File: src/rtl/four_12_12_err_arb.sv
// rtl/four_12_12_err_arb.sv - frame-atomic round-robin arbiter for a shared error datapath
module four_12_12_err_arb #(
   parameter int FRAME_LEN = 120,
   parameter int LATENCY   = 3
) (
   input  logic        clk,
   input  logic        reset,
   input  logic [31:0] req0_data,
   input  logic        req0_fst,
   input  logic        req0_vld,
   output logic        req0_rdy,
   input  logic [31:0] req1_data,
   input  logic        req1_fst,
   input  logic        req1_vld,
   output logic        req1_rdy,
   output logic [31:0] dp_data,
   output logic        dp_fst,
   output logic        dp_vld,
   input  logic        dp_rdy,
   input  logic [31:0] dp_res_data,
   output logic [31:0] err0_data,
   output logic        err0_vld,
   output logic        err0_done,
   output logic [31:0] err1_data,
   output logic        err1_vld,
   output logic        err1_done,
   output logic        sync_err
);

   localparam int CW = 7;

   typedef enum logic {IDLE, BURST} state_t;

   state_t        state_q, state_d;
   logic          prio_q, prio_d;
   logic          owner_q, owner_d;
   logic [CW-1:0] cnt_q, cnt_d;
   logic          sync_err_q, sync_err_d;

   logic [LATENCY-1:0] pipe_acc_q;
   logic [LATENCY-1:0] pipe_own_q;
   logic [LATENCY-1:0] pipe_last_q;

   logic cand0, cand1, win;
   logic fwd_sel, drop_any, fst_err;
   logic acc, acc_last;

   // Only beats that open a frame may compete; a tie goes to the priority holder.
   assign cand0 = req0_vld & req0_fst;
   assign cand1 = req1_vld & req1_fst;
   assign win   = cand1 & (~cand0 | prio_q);

   assign acc      = dp_vld & dp_rdy;
   assign acc_last = acc & (state_q == BURST) & (cnt_q == CW'(FRAME_LEN - 1));

   always_ff @(posedge clk or negedge reset) begin
      if (!reset) begin
         state_q     <= IDLE;
         prio_q      <= 1'b0;
         owner_q     <= 1'b0;
         cnt_q       <= '0;
         sync_err_q  <= 1'b0;
         pipe_acc_q  <= '0;
         pipe_own_q  <= '0;
         pipe_last_q <= '0;
      end else begin
         state_q       <= state_d;
         prio_q        <= prio_d;
         owner_q       <= owner_d;
         cnt_q         <= cnt_d;
         sync_err_q    <= sync_err_d;
         pipe_acc_q[0] <= acc;
         pipe_own_q[0] <= fwd_sel;
         pipe_last_q[0] <= acc_last;
         for (int i = 1; i < LATENCY; i++) begin
            pipe_acc_q[i]  <= pipe_acc_q[i-1];
            pipe_own_q[i]  <= pipe_own_q[i-1];
            pipe_last_q[i] <= pipe_last_q[i-1];
         end
      end
   end

   always_comb begin
      state_d    = state_q;
      prio_d     = prio_q;
      owner_d    = owner_q;
      cnt_d      = cnt_q;
      sync_err_d = sync_err_q | drop_any | fst_err;
      if (acc) begin
         if (state_q == IDLE) begin
            owner_d = fwd_sel;
            cnt_d   = CW'(1);
            state_d = BURST;
         end else if (acc_last) begin
            cnt_d   = '0;
            state_d = IDLE;
            prio_d  = ~owner_q;
         end else begin
            cnt_d = cnt_q + CW'(1);
         end
      end
   end

   always_comb begin
      req0_rdy = 1'b0;
      req1_rdy = 1'b0;
      dp_vld   = 1'b0;
      dp_fst   = 1'b0;
      dp_data  = '0;
      fwd_sel  = 1'b0;
      drop_any = 1'b0;
      fst_err  = 1'b0;
      if (reset) begin
         case (state_q)
            IDLE: begin
               if (cand0 | cand1) begin
                  fwd_sel = win;
                  dp_vld  = 1'b1;
                  dp_fst  = 1'b1;
                  dp_data = win ? req1_data : req0_data;
                  if (win) req1_rdy = dp_rdy;
                  else     req0_rdy = dp_rdy;
               end
               // Stray mid-frame beats are swallowed so the sender cannot stall.
               if (req0_vld & ~req0_fst) begin
                  req0_rdy = 1'b1;
                  drop_any = 1'b1;
               end
               if (req1_vld & ~req1_fst) begin
                  req1_rdy = 1'b1;
                  drop_any = 1'b1;
               end
            end
            default: begin
               fwd_sel = owner_q;
               dp_vld  = owner_q ? req1_vld : req0_vld;
               dp_data = dp_vld ? (owner_q ? req1_data : req0_data) : '0;
               fst_err = dp_vld & dp_rdy & (owner_q ? req1_fst : req0_fst);
               if (owner_q) req1_rdy = dp_rdy;
               else         req0_rdy = dp_rdy;
            end
         endcase
      end
   end

   assign err0_vld  = pipe_acc_q[LATENCY-1] & ~pipe_own_q[LATENCY-1];
   assign err1_vld  = pipe_acc_q[LATENCY-1] &  pipe_own_q[LATENCY-1];
   assign err0_done = err0_vld & pipe_last_q[LATENCY-1];
   assign err1_done = err1_vld & pipe_last_q[LATENCY-1];
   assign err0_data = err0_vld ? dp_res_data : '0;
   assign err1_data = err1_vld ? dp_res_data : '0;
   assign sync_err  = sync_err_q;

endmodule

File: config.mk
export PLATFORM = asap7
export DESIGN_NAME = four_12_12_err_arb
export DESIGN_NICKNAME = d
export VERILOG_FILES = /design/src/rtl/four_12_12_err_arb.sv
export SDC_FILE = /design/constraint.sdc
export NUM_CORES = 1
export LEC_CHECK = 0
export BUFFER_PORTS_ARGS = -buffer_cell BUFx4_ASAP7_75t_R
export CORE_ASPECT_RATIO = 0.7
export CORE_MARGIN = 1
export CORE_UTILIZATION = 35
export CORNER = BC
export DETAILED_ROUTE_END_ITERATION = 10
export GPL_TIMING_DRIVEN = 0
export PLACE_DENSITY = 0.74
export SLEW_MARGIN = 20
export SYNTH_ARGS = -nofsm -noshare
export SYNTH_HDL_FRONTEND = slang
export SYNTH_SLANG_ARGS = --single-unit
File: constraint.sdc
# times in ps, capacitances in fF
create_clock -name clk -period 250 [get_ports clk]
set_input_delay 50 -clock clk [delete_from_list [all_inputs] [get_ports clk]]
set_output_delay 50 -clock clk [all_outputs]
set_load 0.5 [all_outputs]
File: asap7_excerpts/config.mk
# Some lines of asap7/config.mk
# The design's config.mk overrides what is set with ?=.
export DONT_USE_CELLS          = *x1p*_ASAP7* *xp*_ASAP7*
export DONT_USE_CELLS          += SDF* ICG*
export IO_PLACER_H             ?= M4
export IO_PLACER_V             ?= M5
export MIN_ROUTING_LAYER       ?= M2
export MIN_CLK_ROUTING_LAYER   ?= M4
export MAX_ROUTING_LAYER       ?= M7
File: asap7_excerpts/tech.lef
# Some lines of asap7/lef/asap7_tech_1x_201209.lef
LAYER M2
  TYPE ROUTING ;
  DIRECTION HORIZONTAL ;
  WIDTH 0.018 ;
  PITCH 0.045 0.036 ;
END M2
LAYER M3
  TYPE ROUTING ;
  DIRECTION VERTICAL ;
  PITCH 0.036 ;
  WIDTH 0.018 ;
END M3
LAYER M4
  TYPE ROUTING ;
  DIRECTION HORIZONTAL ;
  PITCH 0.048 ;
  WIDTH 0.024 ;
END M4
LAYER M5
  TYPE ROUTING ;
  DIRECTION VERTICAL ;
  PITCH 0.048 ;
  WIDTH 0.024 ;
END M5
LAYER M6
  TYPE ROUTING ;
  DIRECTION HORIZONTAL ;
  PITCH 0.064 ;
  WIDTH 0.032 ;
END M6
LAYER M7
  TYPE ROUTING ;
  DIRECTION VERTICAL ;
  PITCH 0.064 ;
  WIDTH 0.032 ;
  TYPE ROUTING ;
  DIRECTION VERTICAL ;
END M7
# Some lines of asap7/lef/asap7sc7p5t_28_R_1x_220121a.lef
SITE asap7sc7p5t
  CLASS CORE ;
  SIZE 0.054 BY 0.270 ;
END asap7sc7p5t
File: asap7_excerpts/setRC.tcl
# Some lines of asap7/setRC.tcl
# kohm/um and fF/um, for estimates until the routed wires are extracted.
set_layer_rc -layer M2 -resistance 4.62311E-02 -capacitance 1.84542E-01
set_layer_rc -layer M3 -resistance 3.63251E-02 -capacitance 1.53955E-01
set_layer_rc -layer M4 -resistance 2.03083E-02 -capacitance 1.89434E-01
set_layer_rc -layer M5 -resistance 1.93005E-02 -capacitance 1.71593E-01
set_layer_rc -layer M6 -resistance 1.18619E-02 -capacitance 1.76146E-01
set_layer_rc -layer M7 -resistance 1.25311E-02 -capacitance 1.47030E-01
set_wire_rc -signal -resistance 3.23151E-02 -capacitance 1.73323E-01
set_wire_rc -clock -resistance 5.13971E-02 -capacitance 1.44549E-01
File: asap7_excerpts/cells.lib
/* Parts of the Liberty data used for synthesis and timing (excerpt, values as in the source). It
   holds, for a selection of cell families, the type with the most instances after synthesis. It
   also covers part of the worst setup path after synthesis. Some of that path's arcs have their
   delay table, in full. The other tables are samples, cut to their first index points. Units and
   nominal conditions, the same in each file, are given once. Everything else is left out. */
/* asap7/lib/NLDM/asap7sc7p5t_AO_RVT_FF_nldm_211120.lib.gz */
library (asap7sc7p5t_AO_RVT_FF_nldm_211120) {
  delay_model : table_lookup;
  capacitive_load_unit (1,ff);
  leakage_power_unit : "1pW";
  time_unit : "1ps";
  voltage_unit : "1V";
  nom_temperature : 0;
  nom_voltage : 0.77;
  operating_conditions (PVT_0P77V_0C) {
    process : 1;
    temperature : 0;
    voltage : 0.77;
  }
  lu_table_template (delay_template_7x7_x1) {
    variable_1 : input_net_transition;
    variable_2 : total_output_net_capacitance;
  }
  cell (AO21x1_ASAP7_75t_R) {
    area : 0.08748;
    pin (Y) {
      direction : output;
      function : "(A1 * A2) + (B)";
      timing () {
        related_pin : "A1";
        timing_sense : positive_unate;
        timing_type : combinational;
        cell_fall (delay_template_7x7_x1) {
          index_1 ("5, 10, 20, 40, 80, 160, 320");
          index_2 ("0.72, 1.44, 2.88, 5.76, 11.52, 23.04, 46.08");
          values ( \
            "14.2571, 16.4411, 20.2241, 27.1479, 40.5492, 67.1766, 120.356", \
            "15.7496, 17.9323, 21.7202, 28.649, 42.0583, 68.6894, 121.87", \
            "18.6259, 20.8265, 24.6215, 31.5558, 44.9752, 71.6158, 124.8", \
            "22.8343, 25.0844, 28.9883, 36.0342, 49.4996, 76.1285, 129.303", \
            "28.8652, 31.261, 35.103, 42.2648, 55.7363, 82.5066, 135.692", \
            "37.7409, 40.306, 44.4185, 51.5643, 65.0574, 91.8543, 145.171", \
            "51.3679, 54.197, 58.655, 65.942, 79.5256, 106.239, 159.547" \
          );
        }
      }
    }
    pin (A1) {
      direction : input;
      capacitance : 0.620008;
    }
    pin (A2) {
      direction : input;
      capacitance : 0.634173;
    }
    pin (B) {
      direction : input;
      capacitance : 0.634463;
    }
  }
  cell (AO22x1_ASAP7_75t_R) {
    area : 0.13122;
    leakage_power () {
      value : 71.8776;
    }
    pin (Y) {
      direction : output;
      function : "(A1 * A2) + (B1 * B2)";
    }
    pin (A1) {
      direction : input;
      capacitance : 0.415121;
    }
    pin (A2) {
      direction : input;
      capacitance : 0.451093;
    }
    pin (B1) {
      direction : input;
      capacitance : 0.439486;
    }
    pin (B2) {
      direction : input;
      capacitance : 0.466129;
    }
  }
}
/* asap7/lib/NLDM/asap7sc7p5t_INVBUF_RVT_FF_nldm_220122.lib.gz */
library (asap7sc7p5t_INVBUF_RVT_FF_nldm_211120) {
  lu_table_template (delay_template_7x7_x1) {
    variable_1 : input_net_transition;
    variable_2 : total_output_net_capacitance;
  }
  cell (INVx1_ASAP7_75t_R) {
    area : 0.04374;
    leakage_power () {
      value : 32.6162;
    }
    pin (Y) {
      direction : output;
      function : "!A";
      timing () {
        related_pin : "A";
        timing_sense : negative_unate;
        timing_type : combinational;
        cell_fall (delay_template_7x7_x1) {
          index_1 ("5, 10, 20, 40, 80, 160, 320");
          index_2 ("0.72, 1.44, 2.88, 5.76, 11.52, 23.04, 46.08");
          values ( \
            "4.69356, 6.37879, 9.72935, 16.3992, 29.7051, 56.2699, 109.458", \
            "5.91043, 7.93671, 11.3697, 17.9746, 31.2557, 57.8164, 110.967", \
            "7.4414, 10.1602, 14.3589, 21.2492, 34.4354, 61.0358, 114.182", \
            "9.35102, 13.0167, 18.6943, 27.2499, 40.9069, 67.4718, 120.526", \
            "11.6061, 16.525, 24.021, 35.6269, 53.035, 80.1167, 133.667", \
            "14.0438, 20.6049, 30.6629, 45.8437, 69.4384, 104.651, 159.314", \
            "15.9662, 24.7547, 38.2493, 58.9832, 90.5531, 137.12, 207.424" \
          );
        }
      }
    }
    pin (A) {
      direction : input;
      capacitance : 0.683716;
    }
  }
}
/* asap7/lib/NLDM/asap7sc7p5t_SIMPLE_RVT_FF_nldm_211120.lib.gz */
library (asap7sc7p5t_SIMPLE_RVT_FF_nldm_250407) {
  cell (AND2x2_ASAP7_75t_R) {
    area : 0.08748;
    cell_leakage_power : 91.3895;
    leakage_power () {
      value : 91.3895;
    }
    pin (Y) {
      direction : output;
      function : "(A * B)";
    }
    pin (A) {
      direction : input;
      capacitance : 0.565527;
    }
    pin (B) {
      direction : input;
      capacitance : 0.577011;
    }
  }
}
/* asap7/lib/NLDM/asap7sc7p5t_SEQ_RVT_FF_nldm_220123.lib */
library (asap7sc7p5t_SEQ_RVT_FF_nldm_220123) {
  power_lut_template (passive_power_template_7x1) {
    variable_1 : input_transition_time;
  }
  cell (DFFASRHQNx1_ASAP7_75t_R) {
    area : 0.37908;
    leakage_power () {
      value : 190.671;
    }
    pin (QN) {
      direction : output;
      function : "IQN";
    }
    pin (CLK) {
      direction : input;
      capacitance : 0.503152;
      internal_power () {
        when : "(!D * !RESETN * !SETN * !QN)";
        rise_power (passive_power_template_7x1) {
          index_1 ("5, 10, 20");
          values ( \
            "0.3345, 0.32966, 0.324972" \
          );
        }
      }
    }
    pin (D) {
      direction : input;
      capacitance : 0.623429;
    }
    pin (RESETN) {
      direction : input;
      capacitance : 0.802909;
    }
    pin (SETN) {
      direction : input;
      capacitance : 1.16446;
    }
    ff (IQN,IQNN) {
      clear : "!SETN";
      clocked_on : "CLK";
      next_state : "!D";
      preset : "!RESETN";
    }
  }
}
Use of the excerpt's cells after synthesis
Cells by type
  AND2x2: count 39, area 3.412 sq um
  AO22x1: count 33, area 4.330 sq um
  INVx1: count 30, area 1.312 sq um
  DFFASRHQNx1: count 20, area 7.582 sq um
  AO21x1: count 7, area 0.612 sq um
  other types (27): count 112, area 10.833 sq um
  total: count 241, area 28.081 sq um

Worst setup path after synthesis, arc by arc
No wires, ideal clock.
Start of the path
  path type: register to output
  launch clock arrival: 0.0 ps
Arcs
  DFFASRHQNx1: pins CLK -> QN, edges rise -> fall, slew at the input 0.0 ps, load 2.99 fF, arc delay 45.6 ps, arrival at the output 45.6 ps
  AND2x2: pins A -> Y, edges fall -> fall, slew at the input 27.4 ps, load 5.59 fF, arc delay 27.7 ps, arrival at the output 73.3 ps
  NAND2x1: pins A -> Y, edges fall -> rise, slew at the input 17.4 ps, load 2.57 fF, arc delay 17.0 ps, arrival at the output 90.3 ps
  INVx1: pins A -> Y, edges rise -> fall, slew at the input 22.0 ps, load 1.11 fF, arc delay 9.2 ps, arrival at the output 99.5 ps
  AO21x1: pins A1 -> Y, edges fall -> fall, slew at the input 10.9 ps, load 2.63 fF, arc delay 21.3 ps, arrival at the output 120.8 ps
  BUFx2: pins A -> Y, edges fall -> fall, slew at the input 16.4 ps, load 4.51 fF, arc delay 21.4 ps, arrival at the output 142.2 ps
  AO22x1: pins A2 -> Y, edges fall -> fall, slew at the input 14.4 ps, load 0.50 fF, arc delay 19.0 ps, arrival at the output 161.2 ps
End of the path
  arrival time: 161.2 ps
  data required time: 200.0 ps
  setup slack: 38.8 ps

==> results_dict.tcl <==
set metrics [dict create \
    ys_seq_area_frac 0.270 \
    report.final.slew_viol_count 0 \
    finalWorstSetupSlack_ps -18.5 \
    synth_comb_area_leader "simple AND/OR/NAND/NOR gates" \
    num_antenna_cells 0 \
    pwr-share-seq 0.255 \
    finalClockSkew_ps 1.65 \
    clkLatencyLatePin_ps 39 \
    dieArea_um2 121 \
    synth-warning-count 1 \
    start_util 0.362 \
    rsz0062_at_grt "yes" \
    worst-path-max-fanout 8 \
    grt_pass1_wl_mm 1.67 \
    yosysMostFrequentCell "AND2x2" \
    period_share 1.07 \
    die_height_um 9.49 \
    max-slew-margin-rel 0.839 \
    startpoint_type "flip-flop" \
    crit_arrival_ps 218 \
    fin_util 0.714 \
    power.internal_uw 387 \
    hold-worst-slack_ps 16.7 \
    required_ps 200 \
    ios 208 \
    power-per-cell-area_nw_per_um2 10700 \
    synth_top_area_frac 0.270 \
    path_delay_family "flip-flops" \
    finalWeightedCongestion 0.564 \
    yosysTopAreaCell "DFFASRHQNx1" \
    cts_root_buf "BUFx4" \
    die_x_um 12.7 \
    grt_pass1_vias 3231 \
    area_growth_pct 97.2 \
    multiInputGateArea_um2 18.1 \
    final_cell_area_um2 55.4 \
    drtPass1Iterations 4 \
    pwr-share-comb 0.625 \
    core-area_um2 77.6 \
    tightestPinTransition_ps 51.5 \
    io_buffers 207 \
    clk_pin_slew_worst_paths_ps 18 \
    critical_path_class "flip-flop to output port" \
    ys.flop_type "DFFASRHQNx1" \
    cts_sinks 20 \
    ys_ff_latch 20 \
    status "finished, violations left" \
    hold_buffers 0 \
    drv_cap 0 \
    num_rows 27 \
    tritoncts "built" \
    synth_compound_gate_area_share 0.268 \
    max_stage_delay_ps 55 \
    async_reset_ff_frac 1.00 \
    grt_max_degree 29 \
    drt-total-wl_mm 1.12 \
    slowest_stage "DFFASRHQNx1" \
    antenna_left 0 \
    yosysUniqueCellTypes 32 \
    grtUsageTotal 0.108 \
    p_leak_nw 40.7 \
    fmax_mhz 3720 \
    netlist_area_um2 28.1 \
    netlist_instances 241 \
    drcViolationCount 0 \
    seqCellArea_um2 7.58 \
    switching_share 0.344 \
    clockBufferDepth 2 \
    vdd_drop_max_mv 3.27 \
    pre_cts_ws_ps -31.9 \
    p_clk_frac 0.120 \
    drt_iter0_drc 93 \
    grt.overflow.total 0 \
    wl_per_cell_um 2.09 \
    synth_commonest_cells "AND2x2 (39), AND3x1 (37), AO22x1 (33)" \
    worstPathCellList "INVx2 > NAND2x1 > OR2x2 > OAI22x1 > BUFx3 > AO22x2 > BUFx6f" \
    p_sw_uw 203 \
    period_needed_ps 268 \
    violations "setup timing" \
    synth_fa_ha_area_frac 0 \
    synth_area_leaders "DFFASRHQNx1 (27%), AO22x1 (15%), AND2x2 (12%)" \
    numCtsBuffers 3 \
    nNetsFinal 587 \
    post_synth_and_or_nand_nor_area_fraction 0.347 \
    viasPerCell 6.58 \
    final_cells 537 \
    dpl_cell_area_um2 51.6 \
    avgSynthCellArea_um2 0.117 \
    fillCellCount 419 \
    h-tree-depth 1 \
    drive_gt1_frac 0.698 \
    dp_hpwl_um 934 \
    endpoint_kind "output port" \
    vias 3535 \
    yosys.area_share.xor_xnor 0.00571 \
    cp.buffers_inverters 3 \
    dpl.cell_count 521 \
    setup_viol 33 \
    finalHoldViolCount 0 \
    hp-class "primary input to async pin" \
]
## placed cells by master (no fill, tap or decap), drive strengths merged, types with 4 or more instances in the layout
cell type  instances
NOR2               5
AO22              34
DFFASRHQN         20
OR3                4
AND3              37
NAND2              7
BUF              242
INV               32
OR4                4
TIEHI             20
OA21               9
AND2              39
AO21               7
## what timing repair did
action                                 CTS  global route
resized for setup                      108             7
endpoints found under the hold margin    0             0
cloned                                   3             0
setup endpoints to repair               33            34
pin swaps                               33             2
setup buffers                            7             3
## metal layers
layer / wire (um) / part of all wire / vias up / GRT usage
M7: 0 / 0 / - / 0
M6: 0 / 0 / 0 / 0
M5: 136 / 0.12 / 0 / 0.0614
M4: 150 / 0.13 / 143 / 0.0405
M3: 447 / 0.40 / 345 / 0.187
M2: 389 / 0.35 / 1738 / 0.242
M1: - / - / 1309 / -
## cell families (layout without fill, tap and decap cells)
kind of cell,Yosys count,in the layout
AOI/OAI and AO/OA,62,62
xor gates and xnor gates,1,1
buffers and inverters,51,274
DFF,20,20
other,1,20
and+or+nand+nor,106,106
## state kept, by name, indices dropped and copies added (netlist names)
| signal | flops |
|---|---|
| pipe_own_q | 3 |
| cnt_q | 7 |
| state_q | 1 |
| prio_q | 1 |
| pipe_last_q | 3 |
| pipe_acc_q | 3 |
| sync_err | 1 |
| owner_q | 1 |
## worst paths after layout
| check | start | to | slack [ps] | cells past startpoint |
|---|---|---|---|---|
| hold / removal | reset | prio_q$_DFFE_PN0P_ | 17 | 1 |
| min in group clk | pipe_acc_q[0]$_DFF_PN0_ | pipe_acc_q[1]$_DFF_PN0_ | 30 | 1 |
| hold reg to reg | pipe_acc_q[0]$_DFF_PN0_ | pipe_acc_q[1]$_DFF_PN0_ | 30 | 1 |
| max in group asynchronous | reset | pipe_acc_q[0]$_DFF_PN0_ | 219 | 1 |
| setup / recovery | state_q$_DFFE_PN0P_ | dp_data[9] | -18 | 7 |
| setup reg to reg | state_q$_DFFE_PN0P_ | prio_q$_DFFE_PN0P_ | 23 | 10 |
## area by class of cell
class / count / share of cell area
Clock buffer: 3 / 0.00553
Multi-Input combinational cell: 169 / 0.326
Inverter: 31 / 0.0266
Timing Repair Buffer: 220 / 0.427
Clock inverter: 1 / 0.00132
Buffer: 19 / 0.0326
Tie cell: 20 / 0.0158
Sequential cell: 20 / 0.137
Tap cell: 54 / 0.0284
## power groups by stage
stage / Clock (mW) / Combinational, mW / Sequential (mW)
2_1_floorplan: 0 / 0.174 / 0.149
4_1_cts: 0.0717 / 0.362 / 0.150
3_5_place_dp: 0 / 0.318 / 0.152
6_report: 0.0710 / 0.369 / 0.150
5_1_grt: 0.0747 / 0.382 / 0.152
3_3_place_gp: 0 / 0.315 / 0.152
## metrics by stage
step	TNS (ps)	total power [mW]
finish	-504	0.590
global route	-706	0.609
CTS	-433	0.583
detailed placement	-889	0.470
global placement	-847	0.467
floorplan	0	0.323
## worst register-to-register path, stage by stage (launching register included)
cell         delay [ps]
DFFASRHQNx1          56
BUFx3                21
BUFx6f               13
BUFx3                14
OR3x1                19
OA21x2               18
BUFx6f               16
INVx8                 9
AND3x1               18
BUFx3                15
OA21x2               16
(Power assumes the default switching activity.)
